File: src/rtl/lsc_pkg.sv
// Shared types, funct3 encodings and small decode helpers for the
// load/store controller.
package lsc_pkg;

  typedef enum logic [1:0] {
    ST_IDLE = 2'd0,
    ST_REQ  = 2'd1,
    ST_DONE = 2'd2,
    ST_ERR  = 2'd3
  } lscState_t;

  localparam logic [2:0] F3_B  = 3'd0;
  localparam logic [2:0] F3_H  = 3'd1;
  localparam logic [2:0] F3_W  = 3'd2;
  localparam logic [2:0] F3_BU = 3'd4;
  localparam logic [2:0] F3_HU = 3'd5;

  // Stores only know B/H/W; loads add the two unsigned variants.
  function automatic logic isLegalF3(input logic isStore, input logic [2:0] funct3);
    if (isStore) return (funct3 == F3_B) || (funct3 == F3_H) || (funct3 == F3_W);
    return (funct3 == F3_B) || (funct3 == F3_H) || (funct3 == F3_W) ||
           (funct3 == F3_BU) || (funct3 == F3_HU);
  endfunction

  // Bits [1:0] of funct3 encode the access size for every legal code.
  function automatic logic isMisaligned(input logic [2:0] funct3, input logic [1:0] addrLo);
    case (funct3[1:0])
      2'd1:    return addrLo[0];
      2'd2:    return addrLo != 2'd0;
      default: return 1'b0;
    endcase
  endfunction

  function automatic logic [3:0] calcBe(input logic [2:0] funct3, input logic [1:0] addrLo);
    case (funct3[1:0])
      2'd0:    return 4'b0001 << addrLo;
      2'd1:    return addrLo[1] ? 4'b1100 : 4'b0011;
      default: return 4'b1111;
    endcase
  endfunction

  // Replicating the datum into every lane lets the byte enables pick the
  // right one without a shifter.
  function automatic logic [31:0] alignStore(input logic [2:0] funct3, input logic [31:0] wdata);
    case (funct3[1:0])
      2'd0:    return {4{wdata[7:0]}};
      2'd1:    return {2{wdata[15:0]}};
      default: return wdata;
    endcase
  endfunction

endpackage

File: src/rtl/load_store_controller_if.sv
// Request-side and memory-side signals of the load/store controller.
interface load_store_controller_if;

  logic        lsc_start;
  logic        lsc_is_store;
  logic [2:0]  lsc_funct3;
  logic [31:0] lsc_addr;
  logic [31:0] lsc_wdata;
  logic        lsc_mem_req;
  logic        lsc_mem_we;
  logic [31:0] lsc_mem_addr;
  logic [3:0]  lsc_mem_be;
  logic [31:0] lsc_mem_wdata;
  logic [31:0] lsc_mem_rdata;
  logic        lsc_mem_ready;
  logic [31:0] lsc_load_data;
  logic        lsc_busy;
  logic        lsc_done;
  logic        lsc_err;

  // Controller side.
  modport slave (
    input  lsc_start, lsc_is_store, lsc_funct3, lsc_addr, lsc_wdata,
           lsc_mem_rdata, lsc_mem_ready,
    output lsc_mem_req, lsc_mem_we, lsc_mem_addr, lsc_mem_be, lsc_mem_wdata,
           lsc_load_data, lsc_busy, lsc_done, lsc_err
  );

  // Requester and memory model side.
  modport master (
    output lsc_start, lsc_is_store, lsc_funct3, lsc_addr, lsc_wdata,
           lsc_mem_rdata, lsc_mem_ready,
    input  lsc_mem_req, lsc_mem_we, lsc_mem_addr, lsc_mem_be, lsc_mem_wdata,
           lsc_load_data, lsc_busy, lsc_done, lsc_err
  );

endinterface

File: src/rtl/load_store_controller_align_extend.sv
// Picks the addressed byte/half out of a read word and extends it to 32 bits.
module load_align_extend
  import lsc_pkg::*;
(
  input  logic [31:0] i_rdata,
  input  logic [1:0]  i_byteOff,
  input  logic [2:0]  i_funct3,
  output logic [31:0] o_loadData
);

  logic [31:0] w_shifted;
  logic [7:0]  w_byte;
  logic [15:0] w_half;

  assign w_shifted = i_rdata >> {i_byteOff, 3'b000};
  assign w_byte    = w_shifted[7:0];
  assign w_half    = i_byteOff[1] ? i_rdata[31:16] : i_rdata[15:0];

  // Extension is chosen purely from funct3; illegal codes never reach here.
  always_comb begin
    o_loadData = i_rdata;
    case (i_funct3)
      F3_B:    o_loadData = {{24{w_byte[7]}}, w_byte};
      F3_BU:   o_loadData = {24'd0, w_byte};
      F3_H:    o_loadData = {{16{w_half[15]}}, w_half};
      F3_HU:   o_loadData = {16'd0, w_half};
      default: o_loadData = i_rdata;
    endcase
  end

endmodule

File: src/rtl/load_store_controller.sv
// Single-outstanding load/store controller: validates a request, drives one
// memory transaction with a bounded wait, and keeps the last load result.
module load_store_controller
  import lsc_pkg::*;
#(
  parameter int WAIT_LIMIT = 15
) (
  input logic lsc_clk,
  input logic lsc_rst,
  load_store_controller_if.slave bus
);

  localparam int CNT_W = (WAIT_LIMIT > 1) ? $clog2(WAIT_LIMIT) : 1;

  lscState_t          r_state;
  logic               r_isStore;
  logic [2:0]         r_funct3;
  logic [1:0]         r_addrLo;
  logic [CNT_W-1:0]   r_waitCnt;
  logic [31:0]        r_loadData;
  logic               r_memReq;
  logic               r_memWe;
  logic [31:0]        r_memAddr;
  logic [3:0]         r_memBe;
  logic [31:0]        r_memWdata;
  logic               r_busy;
  logic               r_done;
  logic               r_err;
  logic [31:0]        w_extended;

  load_align_extend u_align (
    .i_rdata    (bus.lsc_mem_rdata),
    .i_byteOff  (r_addrLo),
    .i_funct3   (r_funct3),
    .o_loadData (w_extended)
  );

  // FSM with all outputs registered; the bus fields are set once on entry to
  // REQ so they stay stable for the whole transaction.
  always_ff @(posedge lsc_clk or posedge lsc_rst) begin
    if (lsc_rst) begin
      r_state    <= ST_IDLE;
      r_isStore  <= 1'b0;
      r_funct3   <= 3'd0;
      r_addrLo   <= 2'd0;
      r_waitCnt  <= '0;
      r_loadData <= 32'd0;
      r_memReq   <= 1'b0;
      r_memWe    <= 1'b0;
      r_memAddr  <= 32'd0;
      r_memBe    <= 4'd0;
      r_memWdata <= 32'd0;
      r_busy     <= 1'b0;
      r_done     <= 1'b0;
      r_err      <= 1'b0;
    end else begin
      r_done <= 1'b0;
      r_err  <= 1'b0;
      case (r_state)
        ST_IDLE: begin
          if (bus.lsc_start) begin
            r_isStore <= bus.lsc_is_store;
            r_funct3  <= bus.lsc_funct3;
            r_addrLo  <= bus.lsc_addr[1:0];
            r_busy    <= 1'b1;
            if (!isLegalF3(bus.lsc_is_store, bus.lsc_funct3) ||
                isMisaligned(bus.lsc_funct3, bus.lsc_addr[1:0])) begin
              r_state <= ST_ERR;
              r_err   <= 1'b1;
            end else begin
              r_state    <= ST_REQ;
              r_waitCnt  <= '0;
              r_memReq   <= 1'b1;
              r_memWe    <= bus.lsc_is_store;
              r_memAddr  <= {bus.lsc_addr[31:2], 2'b00};
              r_memBe    <= calcBe(bus.lsc_funct3, bus.lsc_addr[1:0]);
              r_memWdata <= alignStore(bus.lsc_funct3, bus.lsc_wdata);
            end
          end
        end
        ST_REQ: begin
          if (bus.lsc_mem_ready || (r_waitCnt == CNT_W'(WAIT_LIMIT - 1))) begin
            r_memReq   <= 1'b0;
            r_memWe    <= 1'b0;
            r_memAddr  <= 32'd0;
            r_memBe    <= 4'd0;
            r_memWdata <= 32'd0;
            if (bus.lsc_mem_ready) begin
              if (!r_isStore) r_loadData <= w_extended;
              r_state <= ST_DONE;
              r_done  <= 1'b1;
            end else begin
              r_state <= ST_ERR;
              r_err   <= 1'b1;
            end
          end else begin
            r_waitCnt <= r_waitCnt + CNT_W'(1);
          end
        end
        default: begin
          r_state <= ST_IDLE;
          r_busy  <= 1'b0;
        end
      endcase
    end
  end

  assign bus.lsc_mem_req   = r_memReq;
  assign bus.lsc_mem_we    = r_memWe;
  assign bus.lsc_mem_addr  = r_memAddr;
  assign bus.lsc_mem_be    = r_memBe;
  assign bus.lsc_mem_wdata = r_memWdata;
  assign bus.lsc_load_data = r_loadData;
  assign bus.lsc_busy      = r_busy;
  assign bus.lsc_done      = r_done;
  assign bus.lsc_err       = r_err;

endmodule
File: src/flat_wrapper.sv
// flat-port wrapper written by rule: the top's interface ports become plain ports
module load_store_controller_flat import lsc_pkg::*;
#(
  parameter int WAIT_LIMIT = 15
)
  (lsc_clk, lsc_rst, bus_lsc_start, bus_lsc_is_store, bus_lsc_funct3, bus_lsc_addr, bus_lsc_wdata, bus_lsc_mem_rdata, bus_lsc_mem_ready, bus_lsc_mem_req, bus_lsc_mem_we, bus_lsc_mem_addr, bus_lsc_mem_be, bus_lsc_mem_wdata, bus_lsc_load_data, bus_lsc_busy, bus_lsc_done, bus_lsc_err);
  load_store_controller_if bus_i ();
  input logic lsc_clk;
  input logic lsc_rst;
  input wire logic [$bits(bus_i.lsc_start)-1:0] bus_lsc_start;
  input wire logic [$bits(bus_i.lsc_is_store)-1:0] bus_lsc_is_store;
  input wire logic [$bits(bus_i.lsc_funct3)-1:0] bus_lsc_funct3;
  input wire logic [$bits(bus_i.lsc_addr)-1:0] bus_lsc_addr;
  input wire logic [$bits(bus_i.lsc_wdata)-1:0] bus_lsc_wdata;
  input wire logic [$bits(bus_i.lsc_mem_rdata)-1:0] bus_lsc_mem_rdata;
  input wire logic [$bits(bus_i.lsc_mem_ready)-1:0] bus_lsc_mem_ready;
  output wire logic [$bits(bus_i.lsc_mem_req)-1:0] bus_lsc_mem_req;
  output wire logic [$bits(bus_i.lsc_mem_we)-1:0] bus_lsc_mem_we;
  output wire logic [$bits(bus_i.lsc_mem_addr)-1:0] bus_lsc_mem_addr;
  output wire logic [$bits(bus_i.lsc_mem_be)-1:0] bus_lsc_mem_be;
  output wire logic [$bits(bus_i.lsc_mem_wdata)-1:0] bus_lsc_mem_wdata;
  output wire logic [$bits(bus_i.lsc_load_data)-1:0] bus_lsc_load_data;
  output wire logic [$bits(bus_i.lsc_busy)-1:0] bus_lsc_busy;
  output wire logic [$bits(bus_i.lsc_done)-1:0] bus_lsc_done;
  output wire logic [$bits(bus_i.lsc_err)-1:0] bus_lsc_err;
  assign bus_i.lsc_start = bus_lsc_start;
  assign bus_i.lsc_is_store = bus_lsc_is_store;
  assign bus_i.lsc_funct3 = bus_lsc_funct3;
  assign bus_i.lsc_addr = bus_lsc_addr;
  assign bus_i.lsc_wdata = bus_lsc_wdata;
  assign bus_i.lsc_mem_rdata = bus_lsc_mem_rdata;
  assign bus_i.lsc_mem_ready = bus_lsc_mem_ready;
  assign bus_lsc_mem_req = bus_i.lsc_mem_req;
  assign bus_lsc_mem_we = bus_i.lsc_mem_we;
  assign bus_lsc_mem_addr = bus_i.lsc_mem_addr;
  assign bus_lsc_mem_be = bus_i.lsc_mem_be;
  assign bus_lsc_mem_wdata = bus_i.lsc_mem_wdata;
  assign bus_lsc_load_data = bus_i.lsc_load_data;
  assign bus_lsc_busy = bus_i.lsc_busy;
  assign bus_lsc_done = bus_i.lsc_done;
  assign bus_lsc_err = bus_i.lsc_err;
  load_store_controller #(.WAIT_LIMIT(WAIT_LIMIT)) u_core (.lsc_clk(lsc_clk), .lsc_rst(lsc_rst), .bus(bus_i));
endmodule
File: config.mk
export PLATFORM = asap7
export DESIGN_NAME = load_store_controller_flat
export DESIGN_NICKNAME = d
export VERILOG_FILES = /design/src/rtl/lsc_pkg.sv /design/src/rtl/load_store_controller_if.sv /design/src/rtl/load_store_controller_align_extend.sv /design/src/rtl/load_store_controller.sv /design/src/flat_wrapper.sv
export SDC_FILE = /design/constraint.sdc
export NUM_CORES = 1
export LEC_CHECK = 0
export BUFFER_PORTS_ARGS = -buffer_cell BUFx4_ASAP7_75t_R
export CORE_MARGIN = 1
export CORE_UTILIZATION = 30
export CORNER = TC
export CTS_CLUSTER_DIAMETER = 40
export DETAILED_ROUTE_END_ITERATION = 8
export PLACE_DENSITY_LB_ADDON = 0.3
export SYNTH_ARGS = -nofsm -noshare
export SYNTH_HDL_FRONTEND = slang
export SYNTH_SLANG_ARGS = --single-unit
File: constraint.sdc
# times in ps, capacitances in fF
create_clock -name lsc_clk -period 380 [get_ports lsc_clk]
set_input_delay 57 -clock lsc_clk [delete_from_list [all_inputs] [get_ports lsc_clk]]
set_output_delay 57 -clock lsc_clk [all_outputs]
set_load 1 [all_outputs]
==> results of run 1 <==
## Yosys cell counts (10+ instances only)
library cell,n
AOI211x1_ASAP7_75t_R,57
AOI21x1_ASAP7_75t_R,18
AO221x1_ASAP7_75t_R,24
BUFx2_ASAP7_75t_R,39
OA21x2_ASAP7_75t_R,23
AND2x2_ASAP7_75t_R,32
OA211x2_ASAP7_75t_R,10
NAND2x1_ASAP7_75t_R,22
AND3x1_ASAP7_75t_R,22
AO21x1_ASAP7_75t_R,101
INVx1_ASAP7_75t_R,118
DFFASRHQNx1_ASAP7_75t_R,115
## sequential cells by signal, indices dropped and copies added (netlist names)
name,count
u_core.bus.lsc_load_data,32
u_core.bus.lsc_mem_wdata,32
u_core.bus.lsc_mem_addr,30
u_core.bus.lsc_mem_be,4
u_core.r_waitCnt,4
u_core.r_funct3,3
u_core.r_addrLo,2
u_core.r_state,2
u_core.bus.lsc_busy,1
u_core.bus.lsc_done,1
u_core.bus.lsc_err,1
u_core.bus.lsc_mem_req,1
u_core.bus.lsc_mem_we,1
u_core.r_isStore,1
## repair_timing
| action | 4_1_cts | 5_1_grt |
|---|---|---|
| endpoints found under the setup margin | 0 | 0 |
| setup buffers | 0 | 0 |
| hold buffers | 30 | 0 |
| endpoints found under the hold margin | 30 | 0 |
## stage by stage
| step | total power, W | util | setup slack [ps] | cell area (um^2) | std cells |
|---|---|---|---|---|---|
| 2_1_floorplan | 0.00124 | - | 15.3 | 103 | 779 |
| 3_3_place_gp | 0.00158 | 0.390 | 71.1 | 125 | 1082 |
| 3_5_place_dp | 0.00158 | 0.390 | 69.6 | 125 | 1082 |
| 4_1_cts | 0.00199 | 0.413 | 76.5 | 133 | 1144 |
| 5_1_grt | 0.00206 | 0.413 | 28.2 | 133 | 1144 |
| 6_report | 0.00198 | 0.413 | 37.6 | 133 | 1144 |
## worst paths after layout
| kind | startpoint | to | slack [ps] | cells past startpoint |
|---|---|---|---|---|
| worst max-delay path | u_core.r_state[0] | u_core.bus.lsc_mem_wdata[31] | 38 | 5 |
| worst max register to register | u_core.r_state[0] | u_core.bus.lsc_mem_wdata[31] | 38 | 5 |
| max in group asynchronous | lsc_rst | u_core.r_waitCnt[0] | 259 | 3 |
| worst min register to register | u_core.bus.lsc_mem_req | u_core.bus.lsc_mem_req | 59 | 1 |
| min in group asynchronous | lsc_rst | u_core.bus.lsc_mem_addr[27] | 10 | 2 |
| worst min-delay path | bus_lsc_mem_ready | u_core.bus.lsc_done | 5 | 2 |
## area by class of cell
class | instances | area (um^2) | share of cell area
tie | 117 | 5.12 | 0.0386
timing repair buffer | 258 | 25.7 | 0.194
multi-input combinational | 372 | 44.1 | 0.332
sequential | 115 | 43.6 | 0.329
clock inverter | 7 | 0.525 | 0.00396
inverter | 118 | 5.19 | 0.0391
tap | 132 | 3.85 | 0.0290
clock buffer | 25 | 4.55 | 0.0343
## critical path, stage by stage, from the launching register on
cell	delay, ps
DFFASRHQNx1_ASAP7_75t_R	83
NAND3x1_ASAP7_75t_R	52
AOI21x1_ASAP7_75t_R	29
BUFx24_ASAP7_75t_R	39
OA211x2_ASAP7_75t_R	71
AOI21x1_ASAP7_75t_R	14
## cell families (layout without fill, tap and decap cells)
logic type             after synthesis  in the layout
DFF                                115            115
AOI/OAI and AO/OA                  277            277
other                                2            117
and+or+nand+nor                     95             95
buffers and inverters              175            408
## power breakdown
group	internal [W]	switching [W]	leakage, nW
registers	0.000544	0.0000966	18.9
clock network	0.000248	0.000153	7.20
logic	0.000501	0.000433	70.1
total	0.00129	0.000682	96.2
## layer usage
| metal | vias to the layer above | track usage |
|---|---|---|
| M6 | 0 | 0 |
| M2 | 4263 | 0.179 |
| M4 | 154 | 0.0248 |
| M3 | 466 | 0.156 |
| M1 | 2862 | - |
| M5 | 0 | 0.0311 |
| M7 | - | 0 |
==> results by group, run 1 <==
Job
  • Max-cap viol count: 0

Logic synthesis
  • Largest area contributor in the synthesized netlist: DFFASRHQNx1_ASAP7_75t_R
  • Post-synthesis cell type count: 34
  • Sequential-to-total area share from yosys stat: 0.445
  • Simple-gate share of the synthesized area: 0.0884
  • Top post-synthesis cells by area: DFFASRHQNx1_ASAP7_75t_R (45%), AOI211x1_ASAP7_75t_R (10%), AO21x1_ASAP7_75t_R (9.0%)
  • Post-synthesis async set-or-reset flop share: 1.00
  • Compound-Gate Fraction of Synth Area: 0.362
  • Dominant combinational cell family by area after synthesis: compound AO/OA/AOI/OAI gates
  • Area share of the largest cell type after synthesis: 0.445
  • Adder-Cell Fraction of Synth Area: 0
  • Top FF cell, synth: DFFASRHQNx1_ASAP7_75t_R
  • Cell area after synthesis: 98.0 um^2
  • Number of warning messages in the yosys log: 1
  • Synthesized area divided by synthesized cell count: 0.148 um^2
  • Post-synthesis cell count: 664
  • Fraction of synthesized cell area in xor and xnor cells: 0
  • Seq cells post-synth: 115

STA
  • Worst slew pin tran: 184 ps
  • Rel. slew slack: 0.425
  • Final worst path period need: 342 ps
  • Max Transition Viols Final: 0
  • Hold slack: 5.10 ps
  • Summed negative setup slack over all endpoints: 0 ps
  • Total setup violations reported at the end of the flow: 0
  • Setup repair after global routing missed its margin: no
  • F_max: 2920 MHz
  • Final clock period utilization by the worst path: 0.901
  • Fin Clk Skew: 5.71 ps
  • Count of final hold-check violations: 0

Detailed routing
  • First-iteration detailed-routing DRC count: 216
  • WL/cell: 2.27 um
  • Number of DRC violations after detailed routing: 0
  • Detailed-routed wire length on M4: 187 um
  • Antenna-violating nets left: 0
  • Via-per-instance ratio: 6.77
  • Uppermost layer routed: M5
  • Count of vias placed by the detailed router: 7745
  • Detailed-router iteration count before antenna repair: 4
  • Detailed-route wire length: 2600 um
  • Detailed-routed wire length on M3: 1240 um
  • WL M2: 1020 um

Critical path
  • Category of the worst setup path launch point: flip-flop
  • Required arrival time at the worst endpoint: 442 ps
  • Kind of critical path: reg -> reg
  • Worst-path fanout max: 92
  • Data arrival time of the critical path: 405 ps
  • Worst setup EP type: flip-flop

GRT
  • Largest net degree at the start of global routing: 93
  • First-pass GRT wire length: 4050 um
  • Gr usage total: 0.0796
  • Via count of the first global-routing pass: 7337
  • Overflow left after global routing: 0

Final layout
  • Net count of the finished layout: 1103
  • Fill count: 1621
  • Synthesis-to-layout area growth: 35.4%
  • Share of layout cells above drive strength 1: 0.385
  • Antenna diode count: 0
  • Highest-count cells in the layout ignoring fill and taps: BUFx4_ASAP7_75t_R (207), INVx1_ASAP7_75t_R (117), DFFASRHQNx1_ASAP7_75t_R (115), TIEHIx1_ASAP7_75t_R (115), AO21x1_ASAP7_75t_R (101)
  • Most common library cell in the layout ignoring fill and taps: BUFx4_ASAP7_75t_R

Clocking
  • Number of H-tree branching levels: 4
  • Number of cells upsized or downsized after cts: 0
  • Later-pin clock latency in the skew report: 84 ps
  • Clock slew seen by the registers of the worst setup and hold paths: 14 ps
  • Clock tree from TritonCTS: done
  • Root cell of the clock tree: BUFx4_ASAP7_75t_R
  • Sink count of the clock tree: 115
  • Cts bufs inserted: 17
  • Longest Clk Path Bufs: 2

Power and ir drop
  • Maximum VDD drop: 3.92 mV
  • Leak: 96.2 nW
  • Power density of the placed cells: 14900 nW/um^2

Outcome
  • Run status: finished clean

Placement
  • IO buf count: 206
  • Global placer's final weighted congestion: 0.558
  • Half-perimeter wire length of the detailed placement result: 1930 um

Floorplan
  • Die width: 20.1 um
  • Num rows: 66
  • Die area: 403 um^2
  • I/O Pins: 209
  • Placeable Area: 321 um^2
  • Effective utilization at floorplan: 0.305
  • Die height: 20.1 um

Hold path
  • Hold Crit Class: in -> reg
Power figures use the tool's default switching activity.
==> inputs of run 2 (changes only) <==
Settings changed: PLACE_DENSITY from default to 0.6, PLACE_DENSITY_LB_ADDON 0.3 to default.
Clock period 380 ps to 430 ps, I/O delays scaled along.
==> run 2 against run 1 <==
  * Register-to-register slack better by 32 ps
  * Wire length is 2.3% lower
  * Setup slack better by 32 ps
  * Power is 12% lower
  * Cell count decreased by 3.1%
  * Critical path depth is the same
  * Via count is 1.8% lower
  * First-iteration DRC count shrank 8.3%
  * Sequential power shrank 10%
  * Clock skew barely moved
  * Highest routed layer unchanged
==> results by group, run 2 (synthesis results as in run 1) <==
Hold path
  • Beginning of the worst hold path: bus_lsc_addr[6] (was bus_lsc_mem_ready)
  • Number of cells on the worst hold path: 2 (unchanged)
  • Endpoint of the worst hold path: u_core.bus.lsc_mem_addr[6] (was u_core.bus.lsc_done)
  • Hold Crit Class: in -> reg (unchanged)

Power and ir drop
  • Maximum VDD drop: 2.78 mV (was 3.92 mV)
  • Power density of the placed cells: 13300 nW/um^2 (was 14900 nW/um^2)
  • Leak: 93.6 nW (was 96.2 nW)

Floorplan
  • I/O Pins: 209 (unchanged)
  • Num rows: 66 (unchanged)
  • Die height: 20.1 um (unchanged)
  • Effective utilization at floorplan: 0.305 (unchanged)
  • Die area: 403 um^2 (unchanged)
  • Placeable Area: 321 um^2 (unchanged)
  • Die width: 20.1 um (unchanged)

Detailed routing
  • WL M2: 990 um (was 1020 um)
  • Detailed-routed wire length on M3: 1190 um (was 1240 um)
  • First-iteration detailed-routing DRC count: 198 (was 216)
  • Uppermost layer routed: M5 (unchanged)
  • Antenna-violating nets left: 0 (unchanged)
  • Detailed-routed wire length on M4: 186 um (was 187 um)
  • Number of DRC violations after detailed routing: 0 (unchanged)
  • Count of vias placed by the detailed router: 7602 (was 7745)
  • Via-per-instance ratio: 6.85 (was 6.77)
  • WL/cell: 2.29 um (was 2.27 um)
  • Detailed-router iteration count before antenna repair: 4 (unchanged)
  • Detailed-route wire length: 2540 um (was 2600 um)

Clocking
  • Cts-stage hold buffer count: 0 (was 30)
  • Clock slew seen by the registers of the worst setup and hold paths: 17 ps (was 14 ps)
  • Post-CTS Setup Bufs: 0 (unchanged)
  • Number of cells upsized or downsized after cts: 0 (unchanged)
  • Cts bufs inserted: 17 (unchanged)
  • Number of H-tree branching levels: 4 (unchanged)
  • Later-pin clock latency in the skew report: 84 ps (about the same)
  • Root cell of the clock tree: BUFx4_ASAP7_75t_R (unchanged)
  • Sink count of the clock tree: 115 (unchanged)
  • Clock tree from TritonCTS: done (unchanged)
  • Longest Clk Path Bufs: 2 (unchanged)

GRT
  • Overflow left after global routing: 0 (unchanged)
  • Gr usage total: 0.0765 (was 0.0796)
  • Via count of the first global-routing pass: 7158 (was 7337)
  • First-pass GRT wire length: 3930 um (was 4050 um)
  • Largest net degree at the start of global routing: 102 (was 93)

Job
  • Max-cap viol count: 0 (unchanged)

STA
  • F_max: 2770 MHz (was 2920 MHz)
  • Setup repair after global routing missed its margin: no (unchanged)
  • Final worst path period need: 361 ps (was 342 ps)
  • Rel. slew slack: 0.403 (was 0.425)
  • Total setup violations reported at the end of the flow: 0 (unchanged)
  • Hold slack: 8.01 ps (was 5.10 ps)
  • Max Transition Viols Final: 0 (unchanged)
  • Final clock period utilization by the worst path: 0.839 (was 0.901)
  • Count of final hold-check violations: 0 (unchanged)
  • Summed negative setup slack over all endpoints: 0 ps (unchanged)
  • Worst slew pin tran: 191 ps (was 184 ps)
  • Fin Clk Skew: 5.71 ps (about the same)

Final layout
  • Highest-count cells in the layout ignoring fill and taps: BUFx4_ASAP7_75t_R (207), INVx1_ASAP7_75t_R (117), DFFASRHQNx1_ASAP7_75t_R (115), TIEHIx1_ASAP7_75t_R (115), AO21x1_ASAP7_75t_R (101) (unchanged)
  • Net count of the finished layout: 1068 (was 1103)
  • Most common library cell in the layout ignoring fill and taps: BUFx4_ASAP7_75t_R (unchanged)
  • Antenna diode count: 0 (unchanged)
  • Synthesis-to-layout area growth: 32.6% (was 35.4%)
  • Share of layout cells above drive strength 1: 0.363 (was 0.385)

Critical path
  • Worst-path fanout max: 101 (was 92)
  • Register-to-Register Setup Slack: 69 ps (was 38 ps)
  • Delay-heaviest family, CP: flip-flops (was compound AO/OA/AOI/OAI gates)
  • Cell-by-cell listing of the critical path: NAND3x1, AOI21x1, BUFx24, AOI211x1, AO21x1 (was NAND3x1, AOI21x1, BUFx24, OA211x2, AOI21x1)
  • Count of buffer and inverter cells on the critical path: 1 (unchanged)
  • Worst Reg2Reg Path Length in Cells: 5 (unchanged)
  • Required arrival time at the worst endpoint: 492 ps (was 442 ps)
  • Worst reg2reg path endpoint: u_core.bus.lsc_mem_addr[18] (was u_core.bus.lsc_mem_wdata[31])
  • Worst setup EP type: flip-flop (unchanged)
  • Data arrival time of the critical path: 422 ps (was 405 ps)
  • Category of the worst setup path launch point: flip-flop (unchanged)
  • Biggest cell delay along the critical path: 97 ps (was 83 ps)
  • Cell with the largest stage delay on the worst path: DFFASRHQNx1_ASAP7_75t_R (unchanged)
  • Kind of critical path: reg -> reg (unchanged)
  • Worst flop-to-flop path startpoint: u_core.r_state[1] (was u_core.r_state[0])

Placement
  • IO buf count: 206 (unchanged)
  • Global placer's final weighted congestion: 0.540 (was 0.558)
  • Half-perimeter wire length of the detailed placement result: 1900 um (was 1930 um)

Outcome
  • Run status: finished clean (unchanged)
run 2: worst max-delay path by stage:
stage / slack [ps] / endpoint / cells after the start / from
2_1_floorplan: 58 / u_core.bus.lsc_busy / 1 / lsc_rst
3_3_place_gp: 103 / u_core.bus.lsc_mem_wdata[25] / 5 / u_core.r_state[1]
3_5_place_dp: 105 / u_core.bus.lsc_mem_wdata[25] / 5 / u_core.r_state[1]
4_1_cts: 106 / u_core.bus.lsc_mem_wdata[31] / 5 / u_core.r_state[1]
5_1_grt: 65 / u_core.bus.lsc_mem_addr[25] / 5 / u_core.r_state[1]
6_report: 69 / u_core.bus.lsc_mem_addr[18] / 5 / u_core.r_state[1]
run 2: cell type report:
cell class,instances,area [um^2]
inverter,118,5.19
tie,117,5.12
multi-input combinational,372,44.1
tap,132,3.85
clock inverter,13,1.24
timing repair buffer,223,23.1
fill,1646,191
sequential,115,43.6
clock buffer,19,3.75
run 2: per-stage QoR:
step	worst slack, ps	instance area (um^2)	power [W]	instances	util
detailed placement	105	125	0.00140	1077	0.389
global placement	103	125	0.00139	1077	0.389
global route	65.1	130	0.00180	1109	0.404
finish	69.4	130	0.00173	1109	0.404
CTS	106	130	0.00175	1109	0.404
floorplan	57.8	103	0.00110	779	-
run 2: power breakdown:
group | internal (W) | switching, W
clock | 0.000196 | 0.000155
sequential | 0.000481 | 0.0000938
combinational | 0.000435 | 0.000372
total | 0.00111 | 0.000620
run 2: per-layer routing:
metal	global-route usage	vias to the layer above
M1	-	2792
M2	0.175	4230
M3	0.145	441
M4	0.0222	139
M5	0.0342	0
M6	0	0
M7	0	-
